**config.mk**
```make
export PLATFORM = asap7
export DESIGN_NAME = ili9341_cmd_sequencer
export DESIGN_NICKNAME = d
export VERILOG_FILES = /design/src/rtl/ili9341_cmd_sequencer.sv
export SDC_FILE = /design/constraint.sdc
export NUM_CORES = 1
export LEC_CHECK = 0
export BUFFER_PORTS_ARGS = -buffer_cell BUFx2_ASAP7_75t_R
export CAP_MARGIN = 20
export CELL_PAD_IN_SITES_DETAIL_PLACEMENT = 1
export CELL_PAD_IN_SITES_GLOBAL_PLACEMENT = 2
export CORE_UTILIZATION = 41
export CORNER = TC
export DETAILED_ROUTE_END_ITERATION = 10
export GPL_ROUTABILITY_DRIVEN = 0
export GPL_TIMING_DRIVEN = 0
export PLACE_DENSITY_LB_ADDON = 0.12
export SYNTH_ARGS = -nofsm -noshare
export SYNTH_HDL_FRONTEND = slang
export SYNTH_SLANG_ARGS = --single-unit
```
**constraint.sdc**
```tcl
# times in ps, capacitances in fF
create_clock -name clk -period 420 [get_ports clk]
set_input_delay 42 -clock clk [delete_from_list [all_inputs] [get_ports clk]]
set_output_delay 42 -clock clk [all_outputs]
set_load 0.5 [all_outputs]
```
**src/rtl/ili9341_cmd_sequencer.sv**
```systemverilog
// ILI9341 bring-up and pixel streaming sequencer: panel reset, init ROM walk,
// then endless loop-ROM streaming, one {dc, byte} per load/done exchange.
module ili9341_cmd_sequencer #(
  parameter int N_INIT       = 48,
  parameter int N_LOOP       = 3,
  parameter int RST_LOW_CYC  = 1000,
  parameter int RST_WAIT_CYC = 120000,
  parameter int SLP_WAIT_CYC = 600000,
  parameter int FRAME_BYTES  = 153600
) (
  input  logic       clk,
  input  logic       rst_n,
  input  logic       start,
  output logic       rom_sel,
  output logic [5:0] rom_idx,
  input  logic [9:0] rom_word,
  output logic       load,
  output logic [7:0] data,
  output logic       lcd_dc,
  input  logic       done,
  output logic       lcd_rst_n,
  output logic       init_done,
  output logic       busy,
  output logic       frame_tick
);

  localparam int MAX_A   = (RST_LOW_CYC > RST_WAIT_CYC) ? RST_LOW_CYC : RST_WAIT_CYC;
  localparam int MAX_DLY = (MAX_A > SLP_WAIT_CYC) ? MAX_A : SLP_WAIT_CYC;
  localparam int DLY_W   = (MAX_DLY < 1) ? 1 : $clog2(MAX_DLY + 1);
  localparam int BYTE_W  = (FRAME_BYTES < 2) ? 1 : $clog2(FRAME_BYTES);

  // A delay of N cycles keeps its state for N cycles; 0 degenerates to 1 cycle.
  localparam logic [DLY_W-1:0]  RST_LOW_LIM  = DLY_W'((RST_LOW_CYC  > 0) ? RST_LOW_CYC  - 1 : 0);
  localparam logic [DLY_W-1:0]  RST_WAIT_LIM = DLY_W'((RST_WAIT_CYC > 0) ? RST_WAIT_CYC - 1 : 0);
  localparam logic [DLY_W-1:0]  SLP_WAIT_LIM = DLY_W'((SLP_WAIT_CYC > 0) ? SLP_WAIT_CYC - 1 : 0);
  localparam logic [BYTE_W-1:0] BYTE_LAST    = BYTE_W'((FRAME_BYTES  > 0) ? FRAME_BYTES  - 1 : 0);
  localparam logic [5:0]        INIT_LAST    = 6'(N_INIT - 1);
  localparam logic [5:0]        LOOP_LAST    = 6'(N_LOOP - 1);
  localparam logic [8:0]        SLEEP_OUT    = 9'h011;

  typedef enum logic [3:0] {
    S_IDLE,
    S_RST_LOW,
    S_RST_WAIT,
    S_INI_LOAD,
    S_INI_WAIT,
    S_SLP_WAIT,
    S_READY,
    S_PIX_LOAD,
    S_PIX_WAIT
  } state_t;

  state_t              state, state_nxt;
  logic [DLY_W-1:0]    dly_cnt, dly_nxt;
  logic [BYTE_W-1:0]   byte_cnt, byte_nxt;
  logic                rom_sel_nxt;
  logic [5:0]          rom_idx_nxt;
  logic                lcd_rst_n_nxt;
  logic                init_done_nxt;
  logic                tick_nxt;
  logic [7:0]          data_q;
  logic                dc_q;

  // The flag bit of the ROM word is meaningful only to other consumers.
  logic unused_flag;
  assign unused_flag = rom_word[9];

  // Handshake: load is a 1-cycle strobe with {lcd_dc, data} valid; both stay
  // stable until the shifter returns a 1-cycle done. done is honoured only in
  // the WAIT states, so a done on the load cycle or while idle is dropped.
  assign load   = (state == S_INI_LOAD) || (state == S_PIX_LOAD);
  assign data   = load ? rom_word[7:0] : data_q;
  assign lcd_dc = load ? rom_word[8]   : dc_q;
  assign busy   = !((state == S_IDLE) || (state == S_READY));

  always_comb begin
    state_nxt     = state;
    dly_nxt       = '0;
    byte_nxt      = byte_cnt;
    rom_sel_nxt   = rom_sel;
    rom_idx_nxt   = rom_idx;
    lcd_rst_n_nxt = lcd_rst_n;
    init_done_nxt = init_done;
    tick_nxt      = 1'b0;
    case (state)
      S_IDLE: begin
        if (start) begin
          state_nxt     = S_RST_LOW;
          lcd_rst_n_nxt = 1'b0;
        end
      end
      S_RST_LOW: begin
        if (dly_cnt == RST_LOW_LIM) begin
          state_nxt     = S_RST_WAIT;
          lcd_rst_n_nxt = 1'b1;
        end else begin
          dly_nxt = dly_cnt + 1'b1;
        end
      end
      S_RST_WAIT: begin
        if (dly_cnt == RST_WAIT_LIM) state_nxt = S_INI_LOAD;
        else                         dly_nxt   = dly_cnt + 1'b1;
      end
      S_INI_LOAD: begin
        state_nxt = S_INI_WAIT;
      end
      S_INI_WAIT: begin
        if (done) begin
          if ({dc_q, data_q} == SLEEP_OUT) begin
            state_nxt = S_SLP_WAIT;
          end else if (rom_idx == 6'd1) begin
            // Index 0 of the init ROM is a terminator and is never sent.
            state_nxt     = S_READY;
            init_done_nxt = 1'b1;
            rom_sel_nxt   = 1'b0;
            rom_idx_nxt   = LOOP_LAST;
          end else begin
            state_nxt   = S_INI_LOAD;
            rom_idx_nxt = rom_idx - 6'd1;
          end
        end
      end
      S_SLP_WAIT: begin
        if (dly_cnt == SLP_WAIT_LIM) begin
          state_nxt   = S_INI_LOAD;
          rom_idx_nxt = rom_idx - 6'd1;
        end else begin
          dly_nxt = dly_cnt + 1'b1;
        end
      end
      S_READY: begin
        if (start) state_nxt = S_PIX_LOAD;
      end
      S_PIX_LOAD: begin
        state_nxt = S_PIX_WAIT;
      end
      S_PIX_WAIT: begin
        if (done) begin
          if (byte_cnt == BYTE_LAST) begin
            byte_nxt = '0;
            tick_nxt = 1'b1;
          end else begin
            byte_nxt = byte_cnt + 1'b1;
          end
          rom_idx_nxt = (rom_idx == 6'd0) ? LOOP_LAST : rom_idx - 6'd1;
          state_nxt   = start ? S_PIX_LOAD : S_READY;
        end
      end
      default: begin
        state_nxt = S_IDLE;
      end
    endcase
  end

  always_ff @(posedge clk or negedge rst_n) begin
    if (!rst_n) begin
      state      <= S_IDLE;
      dly_cnt    <= '0;
      byte_cnt   <= '0;
      rom_sel    <= 1'b1;
      rom_idx    <= INIT_LAST;
      lcd_rst_n  <= 1'b1;
      init_done  <= 1'b0;
      frame_tick <= 1'b0;
      data_q     <= 8'h00;
      dc_q       <= 1'b0;
    end else begin
      state      <= state_nxt;
      dly_cnt    <= dly_nxt;
      byte_cnt   <= byte_nxt;
      rom_sel    <= rom_sel_nxt;
      rom_idx    <= rom_idx_nxt;
      lcd_rst_n  <= lcd_rst_n_nxt;
      init_done  <= init_done_nxt;
      frame_tick <= tick_nxt;
      // Latch the word so it stays on the bus after rom_idx moves on.
      if (load) begin
        data_q <= rom_word[7:0];
        dc_q   <= rom_word[8];
      end
    end
  end

endmodule
```
**asap7_excerpts/config.mk**
```make
# Some lines of asap7/config.mk
# The design's config.mk overrides what is set with ?=.
export DONT_USE_CELLS          = *x1p*_ASAP7* *xp*_ASAP7*
export DONT_USE_CELLS          += SDF* ICG*
export IO_PLACER_H             ?= M4
export IO_PLACER_V             ?= M5
export PLACE_DENSITY ?= 0.60
export MIN_ROUTING_LAYER       ?= M2
export MIN_CLK_ROUTING_LAYER   ?= M4
export MAX_ROUTING_LAYER       ?= M7
```
**asap7_excerpts/tech.lef**
```lef
# Some lines of asap7/lef/asap7_tech_1x_201209.lef
LAYER M2
  TYPE ROUTING ;
  DIRECTION HORIZONTAL ;
  WIDTH 0.018 ;
  PITCH 0.045 0.036 ;
END M2
LAYER M3
  TYPE ROUTING ;
  DIRECTION VERTICAL ;
  PITCH 0.036 ;
  WIDTH 0.018 ;
END M3
LAYER M4
  TYPE ROUTING ;
  DIRECTION HORIZONTAL ;
  PITCH 0.048 ;
  WIDTH 0.024 ;
END M4
LAYER M5
  TYPE ROUTING ;
  DIRECTION VERTICAL ;
  PITCH 0.048 ;
  WIDTH 0.024 ;
END M5
LAYER M6
  TYPE ROUTING ;
  DIRECTION HORIZONTAL ;
  PITCH 0.064 ;
  WIDTH 0.032 ;
END M6
LAYER M7
  TYPE ROUTING ;
  DIRECTION VERTICAL ;
  PITCH 0.064 ;
  WIDTH 0.032 ;
  TYPE ROUTING ;
  DIRECTION VERTICAL ;
END M7
# Some lines of asap7/lef/asap7sc7p5t_28_R_1x_220121a.lef
SITE asap7sc7p5t
  CLASS CORE ;
  SIZE 0.054 BY 0.270 ;
END asap7sc7p5t
```
**asap7_excerpts/setRC.tcl**
```tcl
# Some lines of asap7/setRC.tcl
# Resistance in kohm and capacitance in fF, per um of wire. Final timing uses extracted values instead.
set_layer_rc -layer M2 -resistance 4.62311E-02 -capacitance 1.84542E-01
set_layer_rc -layer M3 -resistance 3.63251E-02 -capacitance 1.53955E-01
set_layer_rc -layer M4 -resistance 2.03083E-02 -capacitance 1.89434E-01
set_layer_rc -layer M5 -resistance 1.93005E-02 -capacitance 1.71593E-01
set_layer_rc -layer M6 -resistance 1.18619E-02 -capacitance 1.76146E-01
set_layer_rc -layer M7 -resistance 1.25311E-02 -capacitance 1.47030E-01
set_wire_rc -signal -resistance 3.23151E-02 -capacitance 1.73323E-01
set_wire_rc -clock -resistance 5.13971E-02 -capacitance 1.44549E-01
```
**asap7_excerpts/cells.lib**
```liberty
/* Parts of the Liberty data used for synthesis and timing (excerpt, values as in the source).
   Cells: for some kinds of gate, the type with the most instances after synthesis of run 1. Some
   cells of the worst setup path after layout of run 1 are included. Some of that path's arcs have
   their delay table, with only the index points near the path's slews and loads. Of an arc's
   conditions, only those that set its delay on the path are kept. The other tables are samples, cut
   to their first index points. All files have the units and conditions of the first. Other cells,
   attributes and tables are omitted. */
/* asap7/lib/NLDM/asap7sc7p5t_INVBUF_RVT_TT_nldm_220122.lib.gz */
library (asap7sc7p5t_INVBUF_RVT_TT_nldm_211120) {
  delay_model : table_lookup;
  capacitive_load_unit (1,ff);
  leakage_power_unit : "1pW";
  time_unit : "1ps";
  voltage_unit : "1V";
  nom_temperature : 25;
  nom_voltage : 0.7;
  operating_conditions (PVT_0P7V_25C) {
    process : 1;
    temperature : 25;
    voltage : 0.7;
  }
  lu_table_template (delay_template_7x7_x1) {
    variable_1 : input_net_transition;
    variable_2 : total_output_net_capacitance;
  }
  cell (BUFx3_ASAP7_75t_R) {
    area : 0.08748;
    pin (Y) {
      direction : output;
      function : "A";
      timing () {
        related_pin : "A";
        timing_sense : positive_unate;
        timing_type : combinational;
        cell_fall (delay_template_7x7_x1) {
          index_1 ("5, 10, 20");
          index_2 ("5.76, 11.52, 23.04");
          values ( \
            "22.6254, 29.2754, 41.9648", \
            "24.3236, 30.9962, 43.6936", \
            "27.9728, 34.4761, 47.1618" \
          );
        }
      }
    }
    pin (A) {
      direction : input;
      capacitance : 0.62959;
    }
  }
  cell (INVx1_ASAP7_75t_R) {
    area : 0.04374;
    leakage_power () {
      value : 51.1588;
    }
    pin (Y) {
      direction : output;
      function : "!A";
    }
    pin (A) {
      direction : input;
      capacitance : 0.619928;
    }
  }
}
/* asap7/lib/NLDM/asap7sc7p5t_SEQ_RVT_TT_nldm_220123.lib */
library (asap7sc7p5t_SEQ_RVT_TT_nldm_220123) {
  lu_table_template (delay_template_7x7) {
    variable_1 : input_net_transition;
    variable_2 : total_output_net_capacitance;
  }
  power_lut_template (passive_power_template_7x1) {
    variable_1 : input_transition_time;
  }
  cell (DFFASRHQNx1_ASAP7_75t_R) {
    area : 0.37908;
    leakage_power () {
      value : 288.555;
    }
    pin (QN) {
      direction : output;
      function : "IQN";
      timing () {
        related_pin : "CLK";
        timing_sense : non_unate;
        timing_type : rising_edge;
        cell_fall (delay_template_7x7) {
          index_1 ("20, 40");
          index_2 ("1.44, 2.88, 5.76, 11.52");
          values ( \
            "63.2169, 72.3062, 85.7377, 107.359", \
            "68.8819, 77.9739, 91.4094, 113.046" \
          );
        }
      }
    }
    pin (CLK) {
      direction : input;
      capacitance : 0.462899;
      internal_power () {
        when : "(!D * !RESETN * !SETN * !QN)";
        rise_power (passive_power_template_7x1) {
          index_1 ("5, 10, 20");
          values ( \
            "0.267014, 0.264108, 0.259228" \
          );
        }
      }
    }
    pin (D) {
      direction : input;
      capacitance : 0.561679;
    }
    pin (RESETN) {
      direction : input;
      capacitance : 0.73979;
    }
    pin (SETN) {
      direction : input;
      capacitance : 1.07945;
    }
    ff (IQN,IQNN) {
      clear : "!SETN";
      clocked_on : "CLK";
      next_state : "!D";
      preset : "!RESETN";
    }
  }
}
/* asap7/lib/NLDM/asap7sc7p5t_SIMPLE_RVT_TT_nldm_211120.lib.gz */
library (asap7sc7p5t_SIMPLE_RVT_TT_nldm_211120) {
  lu_table_template (delay_template_7x7_x1) {
    variable_1 : input_net_transition;
    variable_2 : total_output_net_capacitance;
  }
  cell (AND2x4_ASAP7_75t_R) {
    area : 0.1458;
    pin (Y) {
      direction : output;
      function : "(A * B)";
      timing () {
        related_pin : "B";
        timing_sense : positive_unate;
        timing_type : combinational;
        cell_rise (delay_template_7x7_x1) {
          index_1 ("10, 20, 40");
          index_2 ("2.88, 5.76");
          values ( \
            "20.1789, 23.7591", \
            "23.3771, 26.9482", \
            "28.2726, 31.9331" \
          );
        }
      }
    }
    pin (A) {
      direction : input;
      capacitance : 1.02282;
    }
    pin (B) {
      direction : input;
      capacitance : 0.986417;
    }
  }
  cell (AND3x1_ASAP7_75t_R) {
    area : 0.08748;
    leakage_power () {
      value : 100.76;
    }
    pin (Y) {
      direction : output;
      function : "(A * B * C)";
    }
    pin (A) {
      direction : input;
      capacitance : 0.589755;
    }
    pin (B) {
      direction : input;
      capacitance : 0.553015;
    }
    pin (C) {
      direction : input;
      capacitance : 0.55229;
    }
  }
  cell (NAND2x1_ASAP7_75t_R) {
    area : 0.08748;
    leakage_power () {
      value : 91.2355;
    }
    pin (Y) {
      direction : output;
      function : "(!A) + (!B)";
    }
    pin (A) {
      direction : input;
      capacitance : 0.990183;
    }
    pin (B) {
      direction : input;
      capacitance : 0.990331;
    }
  }
  cell (OR5x1_ASAP7_75t_R) {
    area : 0.11664;
    pin (Y) {
      direction : output;
      function : "(A) + (B) + (C) + (D) + (E)";
      timing () {
        related_pin : "D";
        timing_sense : positive_unate;
        timing_type : combinational;
        cell_fall (delay_template_7x7_x1) {
          index_1 ("40, 80, 160");
          index_2 ("0.72, 1.44");
          values ( \
            "51.3961, 55.9351", \
            "56.8545, 61.5112", \
            "64.6444, 69.4907" \
          );
        }
      }
    }
    pin (A) {
      direction : input;
      capacitance : 0.516661;
    }
    pin (B) {
      direction : input;
      capacitance : 0.469667;
    }
    pin (C) {
      direction : input;
      capacitance : 0.468006;
    }
    pin (D) {
      direction : input;
      capacitance : 0.468636;
    }
    pin (E) {
      direction : input;
      capacitance : 0.505944;
    }
  }
  cell (XOR2x2_ASAP7_75t_R) {
    area : 0.16038;
    pin (Y) {
      direction : output;
      function : "(A * !B) + (!A * B)";
      timing () {
        related_pin : "B";
        timing_sense : negative_unate;
        timing_type : combinational;
        when : "A";
        cell_rise (delay_template_7x7_x1) {
          index_1 ("10, 20");
          index_2 ("1.44, 2.88, 5.76");
          values ( \
            "34.2749, 38.0655, 44.5554", \
            "37.7394, 41.5295, 48.0387" \
          );
        }
      }
    }
    pin (A) {
      direction : input;
      capacitance : 0.920837;
    }
    pin (B) {
      direction : input;
      capacitance : 0.972031;
    }
  }
}
```
---- After elaboration in Yosys (flattened, before gate mapping) ----
Index checks and enable logic that the tools add are counted.
word-level totals
  output and inout bits ................... 21
  bits of input ports ..................... 14
  logic and storage cells ................. 79
  register bits ........................... 61
operators by class
  reductions and logical operators ........ 12
  bitwise gates (word level) .............. 1
  muxes and demuxes ....................... 31
  add/subtract/negate cells ............... 3
  equal/unequal tests ..................... 22
operator list
  kind                                                                      count
  20-bit 2-to-1 mux                                                         3
  20-bit one-hot mux with 3 select lines                                    1
  6-bit 2-to-1 mux                                                          6
  4-bit one-hot mux with 9 select lines                                     1
  4-bit 2-to-1 mux                                                          7
  20-bit by 1-bit adder with 20-bit output (second input constant)          1
  20-bit by 10-bit equality test with 1-bit output (second input constant)  1
  20-bit by 17-bit equality test with 1-bit output (second input constant)  1
  20-bit equality test (second input constant)                              1
  18-bit by 1-bit adder with 18-bit output (second input constant)          1
  18-bit equality test (second input constant)                              1
  18-bit 2-to-1 mux                                                         1
  6-bit one-hot mux with 3 select lines                                     1
  4-bit by 3-bit equality test with 1-bit output (second input constant)    4
  2-bit inequality test (second input constant)                             8
  9-bit by 5-bit equality test with 1-bit output (second input constant)    1
  4-bit by 2-bit equality test with 1-bit output (second input constant)    2
  8-bit 2-to-1 mux                                                          1
  1-bit 2-to-1 mux                                                          7
  7-bit AND reduction                                                       1
  6-bit by 1-bit equality test with 1-bit output (second input constant)    1
  6-bit zero test                                                           1
  3-bit 2-to-1 mux                                                          2
  6-bit by 1-bit subtractor with 6-bit output (second input constant)       1
  other kinds (13)                                                          14

---- Logic depth before layout (Yosys ltp) ----
Gate-level depths: netlist of run 1.
  word-level depth ........................ 5
  mapped depth ............................ 8
  mapped depth without buffers ............ 6

---- Worst setup path before layout of run 1 ----
Ideal clock, no wire load.
  path kind ............................... register to register
  start point ............................. reg dly_cnt[1]
  end point ............................... reg dly_cnt[19]
  buffers on the path ..................... 1
  setup slack ............................. 39.8 ps
  cell stages (with the launch flop) ...... 8
  period minus slack after synthesis ...... 380.2 ps
  data arrival time ....................... 361.7 ps
  data required time ...................... 401.5 ps
  cell sequence ........................... DFFASRHQNx1 > OR5x1 > OR5x1 > BUFx3 > OR5x1 > OR3x1 > XOR2x2 > AND2x4
on the way
  longest elaborated chain between the ends .. 3
ends and longest elaborated chain
  element                                                                 RTL line      RTL
  start: declaration                                                      54            logic [DLY_W-1:0] dly_cnt, dly_nxt;
  start signal: assignment                                                169           dly_cnt <= dly_nxt;
  20-bit by 1-bit adder with 20-bit output, or another cell as far along  97, 102, 128
  20-bit 2-to-1 mux (on tied branches)                                    124, 101, 93
  20-bit one-hot mux with 3 select lines *                                85            case (state)
  via dly_nxt[19]                                                         54
Mark *: on every way through the listed nets, which the timed path passes. The rest lies on a longest branch.
A chain may end at the register's enable or synchronous reset.

---- Worst setup path in the final report of run 1 ----
Ends and elaborated chain as after synthesis.

---- Use of the excerpt's cells after synthesis of run 1 ----
instances and area
  cell              count  total area (um^2)
  DFFASRHQNx1       61     23.124
  INVx1             30     1.312
  NAND2x1           29     2.537
  AND3x1            25     2.187
  XOR2x2            14     2.245
  OR5x1             9      1.050
  AND2x4            1      0.146
  BUFx3             1      0.087
  other types (23)  155    15.440
  total             325    48.129

---- Slew, load and delay along the final worst setup path of run 1 ----
With extracted wires. A load is pins plus wire; the timer also models wire resistance, so a delay can differ from the table's value at that load.
launch
  path kind ............................... register to register
  clock arrival at the launching flip-flop .. 61.4 ps
arcs
  cell         arc        edges         input wire delay (ps)  input slew (ps)  load capacitance (fF)  cell delay (ps)
  DFFASRHQNx1  CLK to QN  rise to fall  0.0                    20.7             3.38                   74.7
  OR5x1        E to Y     fall to fall  0.2                    42.2             4.93                   71.8
  OR5x1        D to Y     fall to fall  0.7                    48.0             0.79                   52.9
  BUFx3        A to Y     fall to fall  0.1                    16.9             6.63                   27.4
  OR5x1        E to Y     fall to fall  0.9                    20.6             3.70                   63.5
  OR3x1        C to Y     fall to fall  0.3                    38.7             1.71                   39.3
  XOR2x2       B to Y     fall to rise  0.1                    19.6             1.10                   36.7
  AND2x4       B to Y     rise to rise  0.1                    11.7             0.59                   17.9
at the end point
  data arrival time ....................... 448.2 ps
  data required time ...................... 464.5 ps
  setup slack ............................. 16.4 ps

==> flow_summary.yaml, run 1 <==
run_status:
  status: "finished clean"
timing:
  setup_ws_ps: 16.4
  hold_viol: 0
  slew_viol_final: 0
  fin_setup_tns_ps: 0
  fin_crit_sh_pct: 96.1
  skew_ps: 3.70
  tightest_slew_ps: 291
  max_freq_ghz: 2.48
  rsz0062_at_grt: "no"
  period_minus_slack_ps: 404
  max-slew-margin-rel_pct: 9.17
  setup_viol: 0
power:
  peakVddDrop_uv: 4920
  p_per_area_nw_per_um2: 11400
  leakage_nw: 37.6
clocking:
  cts_buffer_depth: 2
  cts.clk_slew.worst_paths_ps: 21
  htree_levels: 3
  clock_latency_ps: 62
  ctsResizeCount: 0
  cts_sinks: 61
  postCtsSetupBuffers: 0
  cts_buffers: 9
  holdBufCountCts: 0
  cts_tree: "done"
  root_buffer: "BUFx4"
drt:
  wl_um: 911
  vias: 3340
  detail_route.wl_per_cell_um: 1.76
  ant_nets: 0
  drt_first_pass_iters: 4
  viasPerCell: 6.45
  drcViolationCount: 0
  drt-initial-drc-count: 45
cells_and_area:
  area_growth_pct: 19.5
  regArea_sq_um: 23.1
  final_util_pct: 50.6
  layout.cells.non_filler: 518
  fill_cells: 779
  antenna_cells: 0
  multi_input_area_sq_um: 22.7
  nets: 449
  drive_above_1_share_pct: 29.8
die:
  ios: 35
  core_sq_um: 114
  start_util_pct: 42.3
  dieArea_sq_um: 165
  die_x_um: 12.8
  die_h_um: 12.8
  fp-row-count: 39
grt:
  grt_overflow_total: 0
  grt_max_degree: 62
  grt_pass1_vias: 3404
  grt_pass1_wl_um: 1530
  track_usage_pct: 7.15
logic_synthesis:
  synth_area_sq_um: 48.1
  ys_warn_count: 1
  synth_seq_cells: 61
  synth_top_cell_by_area: "DFFASRHQNx1"
  avgSynthCellArea_sq_um: 0.148
  ys.flop_type: "DFFASRHQNx1"
  synth_top_area_share_pct: 48.0
  async_flop_share_pct: 100
  synth_cell_types: 31
  yosysMostFrequentCell: "DFFASRHQNx1"
  syn-instance-count: 325
  synthTopCellsByArea: "DFFASRHQNx1 48%, NAND2x1 5.3%, XOR2x2 4.7%, AND3x1 4.5%, OR3x1 3.6%"
  yosysSeqAreaShare_pct: 48.0
  synth_common_cells: "61 x DFFASRHQNx1, 30 x INVx1, 29 x NAND2x1"
worst_hold_path:
  hold_path_class: "input port to register"
  whs_path_depth: 2
  min-delay-start: "rom_word[1]"
  min_to: "data_q[1]"
critical_path:
  path_common_cell: "OR5x1"
  rr_startpoint: "dly_cnt[1]"
  worstPathMaxFanout: 8
  cp_slowest_cell: "DFFASRHQNx1"
  startpoint_type: "register"
  path_class: "register to register"
  cp-end-kind: "register"
  path_delay_family: "simple AND/OR/NAND/NOR gates"
  crit_arrival_ps: 448
  worstPathCellList: "OR5x1, OR5x1, BUFx3, OR5x1, OR3x1, XOR2x2, AND2x4"
  cp_data_required_time_ps: 465
  r2r_cells: 7
  crit_buf_inv: 1
  rr_endpoint: "dly_cnt[19]"
  slowest_delay_ps: 75
  regToRegSetupSlack_ps: 16
placement:
  numPlacedInstances: 496
  dpl.hpwl_um: 659
  place_ws_ps: 23.2
  portBuffers: 33
job:
  drv_cap: 0
==> cell type report <==
type	count	share of cell area, %
sequential	61	40.2
multi-input combinational	220	39.5
timing repair buffer	39	4.94
tie	61	4.64
tap	78	3.95
clock buffer	13	2.51
inverter	31	2.38
buffer	12	1.55
clock inverter	3	0.380
==> metrics by stage <==
stage          instance area, sq um  hold WS (ps)  total power [mW]
2_1_floorplan                  50.8          15.3             0.461
3_3_place_gp                   55.4          59.6             0.532
3_5_place_dp                   55.4          59.3             0.533
4_1_cts                        57.1         0.466             0.659
5_1_grt                        57.5         0.625             0.685
6_report                       57.5          4.20             0.654
==> per-layer routing <==
metal	GRT usage, %	up-vias	wire (um)
M1	-	1292	-
M2	15.3	1906	363
M3	14.8	105	472
M4	2.21	37	42
M5	2.66	0	33
M6	0	0	0
M7	0	-	0
==> report_power, final <==
part | leakage, nW | internal [mW] | switching [mW]
logic | 25.5 | 0.145 | 0.156
clock network | 1.99 | 0.0636 | 0.0628
registers | 10.1 | 0.192 | 0.0352
==> worst max-delay path by stage <==
stage	start	depth (start not counted)	to
floorplan	dly_cnt[1]	7	dly_cnt[19]
global placement	dly_cnt[1]	7	dly_cnt[19]
detailed placement	dly_cnt[1]	7	dly_cnt[19]
CTS	dly_cnt[1]	7	dly_cnt[19]
global route	dly_cnt[1]	7	dly_cnt[19]
finish	dly_cnt[1]	7	dly_cnt[19]
==> cells by family after synthesis <==
family / after synthesis / synth area share [%]
other: 1 / 0.0909
DFF: 61 / 48.0
buffers and inverters: 43 / 4.70
AOI/OAI and AO/OA: 55 / 12.8
and+or+nand+nor: 151 / 29.7
xor gates and xnor gates: 14 / 4.67
==> registers in the layout (all words and copies together), names as in the netlist <==
signal	cells
byte_cnt	18
frame_tick	1
rom_idx	6
rom_sel	1
data_q	8
init_done	1
state	4
dly_cnt	20
lcd_rst_n	1
dc_q	1
==> placed cells by master, fill, tap and decap left out, types with 13 or more instances in the layout <==
cell / n
AND4x1: 13
INVx1: 30
DFFASRHQNx1: 61
NAND2x1: 29
XOR2x2: 14
OR3x1: 20
OA21x2: 13
TIEHIx1: 61
OR2x2: 15
AND2x2: 15
BUFx2: 52
AND3x1: 25
OAI21x1: 13
Power figures use the tool's default switching activity.
==> inputs of run 2 (changes only) <==
--- a/config.mk
+++ b/config.mk
@@ -11,10 +11,13 @@
 export CELL_PAD_IN_SITES_GLOBAL_PLACEMENT = 2
 export CORE_UTILIZATION = 41
 export CORNER = TC
+export CTS_CLUSTER_SIZE = 24
 export DETAILED_ROUTE_END_ITERATION = 10
 export GPL_ROUTABILITY_DRIVEN = 0
 export GPL_TIMING_DRIVEN = 0
 export PLACE_DENSITY_LB_ADDON = 0.12
+export REMOVE_ABC_BUFFERS = 1
+export SETUP_SLACK_MARGIN = 2.0
 export SYNTH_ARGS = -nofsm -noshare
 export SYNTH_HDL_FRONTEND = slang
 export SYNTH_SLANG_ARGS = --single-unit
==> run 2 against run 1 <==
Combinational power barely moved. Worst setup slack got worse by 5.1 ps. Sequential cell count did not move. Total power rose by 1.4%. Largest cell class unchanged. Die area did not move. Highest routed layer unchanged. Design area rose by 0.23%. Routed wire length fell by 2.3%.
==> flow_summary.yaml, run 2 (synthesized netlist as in run 1, its figures left out) <==
run_status:
  status: "finished clean"
clocking:
  clock_latency_ps: 63
  cts.clk_slew.worst_paths_ps: 23
  cts_sinks: 61
  cts_buffer_depth: 2
  root_buffer: "BUFx4"
  htree_levels: 3
  cts_buffers: 9
  cts_tree: "done"
drt:
  detail_route.wl_per_cell_um: 1.72
  vias: 3361
  ant_nets: 0
  viasPerCell: 6.51
  wl_m4_um: 38
  wl_um: 890
  drt-initial-drc-count: 83
  drcViolationCount: 0
  wl_m2_um: 350
  route.m3.wl_um: 462
  drt_first_pass_iters: 3
critical_path:
  cp_data_required_time_ps: 465
  crit_arrival_ps: 454
  regToRegSetupSlack_ps: 11
  path_class: "register to register"
  r2r_cells: 6
  rr_startpoint: "dly_cnt[1]"
  rr_endpoint: "dly_cnt[19]"
  worstPathMaxFanout: 8
  cp-end-kind: "register"
  startpoint_type: "register"
power:
  p_per_area_nw_per_um2: 11500
  peakVddDrop_uv: 4870
  leakage_nw: 37.8
  finalPower_mw: 0.663
placement:
  place_ws_ps: 12.1
  dpl.hpwl_um: 633
  place_area_sq_um: 54.5
  portBuffers: 33
worst_hold_path:
  hold_path_class: "input port to register"
  min-delay-start: "rom_word[7]"
  whs_path_depth: 3
  min_to: "data_q[7]"
timing:
  max-slew-margin-rel_pct: 7.89
  max_freq_ghz: 2.45
  setup_viol: 0
  slew_viol_final: 0
  hold_viol: 0
  tightest_slew_ps: 295
  fin_crit_sh_pct: 97.3
  setup_ws_ps: 11.2
  rsz0062_at_grt: "no"
  period_minus_slack_ps: 409
  fin_setup_tns_ps: 0
  skew_ps: 4.58
grt:
  track_usage_pct: 6.92
  grt_pass1_wl_um: 1500
  grt_max_degree: 62
  grt_overflow_total: 0
  grt_pass1_vias: 3160
cells_and_area:
  final_cell_mix: "61 x DFFASRHQNx1, 61 x TIEHIx1, 41 x BUFx2"
  nets: 447
  antenna_cells: 0
  largest_reg_flops: 20
  final_util_pct: 50.7
  stdcell_area_sq_um: 57.7
  drive_above_1_share_pct: 29.7
  area_growth_pct: 19.8
  fill_cells: 804
  top_register: "dly_cnt"
  top_regs: "dly_cnt: 20 flops, byte_cnt: 18 flops, data_q: 8 flops"
job:
  drv_cap: 0
die:
  ios: 35
  start_util_pct: 42.3
  core_sq_um: 114
  fp-row-count: 39
  dieArea_sq_um: 165
  die_h_um: 12.8
  die_x_um: 12.8
## run 2: area by class of cell
| class | instances | area, sq um | share of cell area [%] |
|---|---|---|---|
| clock buffer | 12 | 1.40 | 2.43 |
| inverter | 31 | 1.37 | 2.38 |
| sequential | 61 | 23.1 | 40.1 |
| clock inverter | 4 | 0.350 | 0.607 |
| multi-input combinational | 220 | 22.7 | 39.4 |
| tie | 61 | 2.67 | 4.63 |
| tap | 78 | 2.27 | 3.94 |
| timing repair buffer | 49 | 3.76 | 6.52 |
## run 2: worst max-delay path by stage
stage	startpoint	endpoint	slack [ps]	depth (start not counted)
5_1_grt	dly_cnt[0]	dly_cnt[19]	4	6
3_3_place_gp	state[1]	byte_cnt[17]	12	6
2_1_floorplan	dly_cnt[1]	dly_cnt[19]	39	6
3_5_place_dp	state[1]	byte_cnt[17]	12	6
4_1_cts	state[1]	byte_cnt[17]	6	6
6_report	dly_cnt[1]	dly_cnt[19]	11	6
## run 2: worst max-delay path, stage by stage (launching register included)
cell and delay (ps):
DFFASRHQNx1 77, OR5x1 73, OR5x1 78, OR5x1 68, OR3x1 39, XOR2x2 37, AND2x4 18
## run 2: metrics by stage
step,hold slack [ps],std cells
after floorplan,15.3,373
after global placement,59.2,484
after detailed placement,59.3,484
after CTS,0.642,502
after global routing,13.3,516
final,18.2,516
## run 2: where the power goes
part	total [mW]	switching [mW]	internal [mW]
clock	0.133	0.0672	0.0654
sequential	0.231	0.0396	0.192
combinational	0.299	0.152	0.148
## run 2: per-layer routing
layer / up-vias / share of wire, % / track usage (%)
M7: - / 0 / 0
M6: 0 / 0 / 0
M5: 0 / 4.3 / 3.11
M4: 40 / 4.3 / 1.75
M3: 123 / 52 / 14.2
M2: 1910 / 39 / 14.9
M1: 1288 / - / -
## run 2: repair_timing
action | CTS | global route
pin swaps | 0 | 0
setup buffers | 0 | 9
hold buffers | 2 | 5
endpoints found under the setup margin | 9 | 4
gates resized for setup | 1 | 0
gates cloned | 0 | 0
endpoints found under the hold margin | 2 | 5
==> inputs of run 3 (changes only) <==
--- a/config.mk
+++ b/config.mk
@@ -5,6 +5,7 @@
 export SDC_FILE = /design/constraint.sdc
 export NUM_CORES = 1
 export LEC_CHECK = 0
+export ABC_AREA = 1
 export BUFFER_PORTS_ARGS = -buffer_cell BUFx2_ASAP7_75t_R
 export CAP_MARGIN = 20
 export CELL_PAD_IN_SITES_DETAIL_PLACEMENT = 1
==> run 3 against run 2 <==
Sequential cell count stayed put. Global-route usage hardly changed. Non-clock buffer count is 3 lower. Sequential share of layout area is 6.7 points lower. Clock power hardly changed. Total power is 13% higher. Die area is 20% higher. Combinational power is 25% higher. Clock-buffer cell count is 2 higher. Largest power group unchanged. Highest routed layer unchanged.
==> flow_summary.yaml, run 3 <==
drt:
  drt_first_pass_iters: 3
  wl_m2_um: 425
  vias: 3720
  detail_route.wl_per_cell_um: 1.65
  wl_m4_um: 47
  viasPerCell: 5.86
  drcViolationCount: 0
  wl_um: 1050
  ant_nets: 0
  route.m3.wl_um: 536
  drt-initial-drc-count: 98
logic_synthesis:
  synth_common_cells: "67 x NOR2x1, 61 x DFFASRHQNx1, 53 x INVx1"
  synth_xor_area_share_pct: 7.30
  synth_comb_area_leader: "simple AND/OR/NAND/NOR gates"
  synth_top_cell_by_area: "DFFASRHQNx1"
  synth_seq_cells: 61
  synth_cell_types: 35
  synth_fa_ha_area_share_pct: 0
  avgSynthCellArea_sq_um: 0.137
  synth_top_area_share_pct: 38.8
  yosys.area_share.simple_pct: 36.2
  ys.flop_type: "DFFASRHQNx1"
  yosysSeqAreaShare_pct: 38.8
  synth_compound_area_share_pct: 10.5
  yosysMostFrequentCell: "NOR2x1"
  synthTopCellsByArea: "DFFASRHQNx1 39%, NOR2x1 9.8%, NAND2x1 7.1%, XOR2x2 5.7%, INVx1 3.9%"
  ys_warn_count: 1
  synth_area_sq_um: 59.5
  async_flop_share_pct: 100
  syn-instance-count: 433
power:
  p_per_area_nw_per_um2: 10800
  finalPower_mw: 0.750
  leakage_nw: 48.2
  peakVddDrop_uv: 2580
cells_and_area:
  top_regs: "dly_cnt: 20 flops, byte_cnt: 18 flops, data_q: 8 flops"
  largest_reg_flops: 20
  final_util_pct: 48.6
  area_growth_pct: 16.2
  drive_above_1_share_pct: 27.8
  top_register: "dly_cnt"
  layout_commonest_cell: "NOR2x1"
  antenna_cells: 0
  nets: 556
  final_cell_mix: "67 x NOR2x1, 61 x DFFASRHQNx1, 61 x TIEHIx1"
critical_path:
  cp_data_required_time_ps: 378
  worstPathMaxFanout: 19
  startpoint_type: "register"
  regToRegSetupSlack_ps: 61
  cp-end-kind: "output pin"
  crit_arrival_ps: 321
  rr_startpoint: "state[0]"
  path_class: "register to output pin"
  r2r_cells: 9
  rr_endpoint: "state[3]"
timing:
  setup_viol: 0
  rsz0062_at_grt: "no"
  slew_viol_final: 0
  max_freq_ghz: 2.75
  max-slew-margin-rel_pct: 60.6
  fin_crit_sh_pct: 86.5
  setup_ws_ps: 56.6
  hold_viol: 0
  period_minus_slack_ps: 363
  fin_setup_tns_ps: 0
  tightest_slew_ps: 126
  skew_ps: 3.68
clocking:
  cts_buffer_depth: 2
  cts_sinks: 61
  holdBufCountCts: 8
  cts.clk_slew.worst_paths_ps: 22
  postCtsSetupBuffers: 0
  cts_buffers: 9
  cts_tree: "done"
  clock_latency_ps: 62
  htree_levels: 3
  root_buffer: "BUFx4"
  ctsResizeCount: 0
grt:
  grt_pass1_wl_um: 1740
  track_usage_pct: 6.92
  grt_pass1_vias: 3766
  grt_overflow_total: 0
  grt_max_degree: 62
job:
  drv_cap: 0
placement:
  portBuffers: 33
  dpl.hpwl_um: 792
  place_ws_ps: 61.4
die:
  core_sq_um: 142
  fp-row-count: 44
  die_x_um: 14.0
  dieArea_sq_um: 197
  start_util_pct: 41.8
  ios: 35
  die_h_um: 14.0
worst_hold_path:
  hold_path_class: "input port to async pin"
run_status:
  status: "finished clean"
==> run 3: final cells by class <==
class	instances	area (sq um)
flip-flops and latches	61	23.1
inverters	63	3.02
multi-input cells	300	32.1
clock buffers	14	1.65
well taps	88	2.57
repair buffers	46	3.85
tie cells	61	2.67
clock inverters	2	0.160
fillers	967	73.2
==> run 3: per-stage QoR <==
stage | instance area [sq um] | hold WS [ps] | std cells
final | 69.2 | 14.3 | 635
after global routing | 69.2 | 11.3 | 635
after CTS | 68.3 | 0.00597 | 630
after detailed placement | 65.9 | 58.5 | 606
after global placement | 65.9 | 58.1 | 606
after floorplan | 61.0 | 15.3 | 485
==> run 3: per-layer routing <==
layer	track usage [%]	part of all wire [%]	vias up
M7	0	0	-
M6	0	0	0
M5	2.75	3.5	0
M4	1.90	4.5	35
M3	14.6	51	106
M2	14.5	41	2064
M1	-	-	1515
==> run 3: cell families (layout without fill, tap and decap cells) <==
logic type | Yosys count | in the layout
AO/OA/AOI/OAI | 59 | 59
other | 1 | 61
XOR/XNOR | 27 | 27
buffers and inverters | 71 | 125
AND/OR/NAND/NOR | 214 | 214
flip-flops | 61 | 61
==> run 3: worst max-delay path, stage by stage (launching register included) <==
cell         delay (ps)
DFFASRHQNx1          96
NOR2x1               29
AND2x2               59
NOR2x1               20
AO21x1               27
BUFx2                21
==> run 3: power breakdown <==
group          internal [mW]  switching, mW
Sequential             0.190         0.0492
Combinational          0.161          0.213
Clock                 0.0727         0.0636
==> run 3: how the worst max path moves through the flow <==
stage              from        to  slack, ps  cells after the start
6_report       state[0]   data[7]         57                      5
5_1_grt        state[0]  state[3]         44                      9
4_1_cts        state[0]   data[3]         55                      5
3_5_place_dp   state[0]  state[1]         61                      8
3_3_place_gp   state[0]  state[1]         64                      8
2_1_floorplan  state[0]  state[1]         95                      8
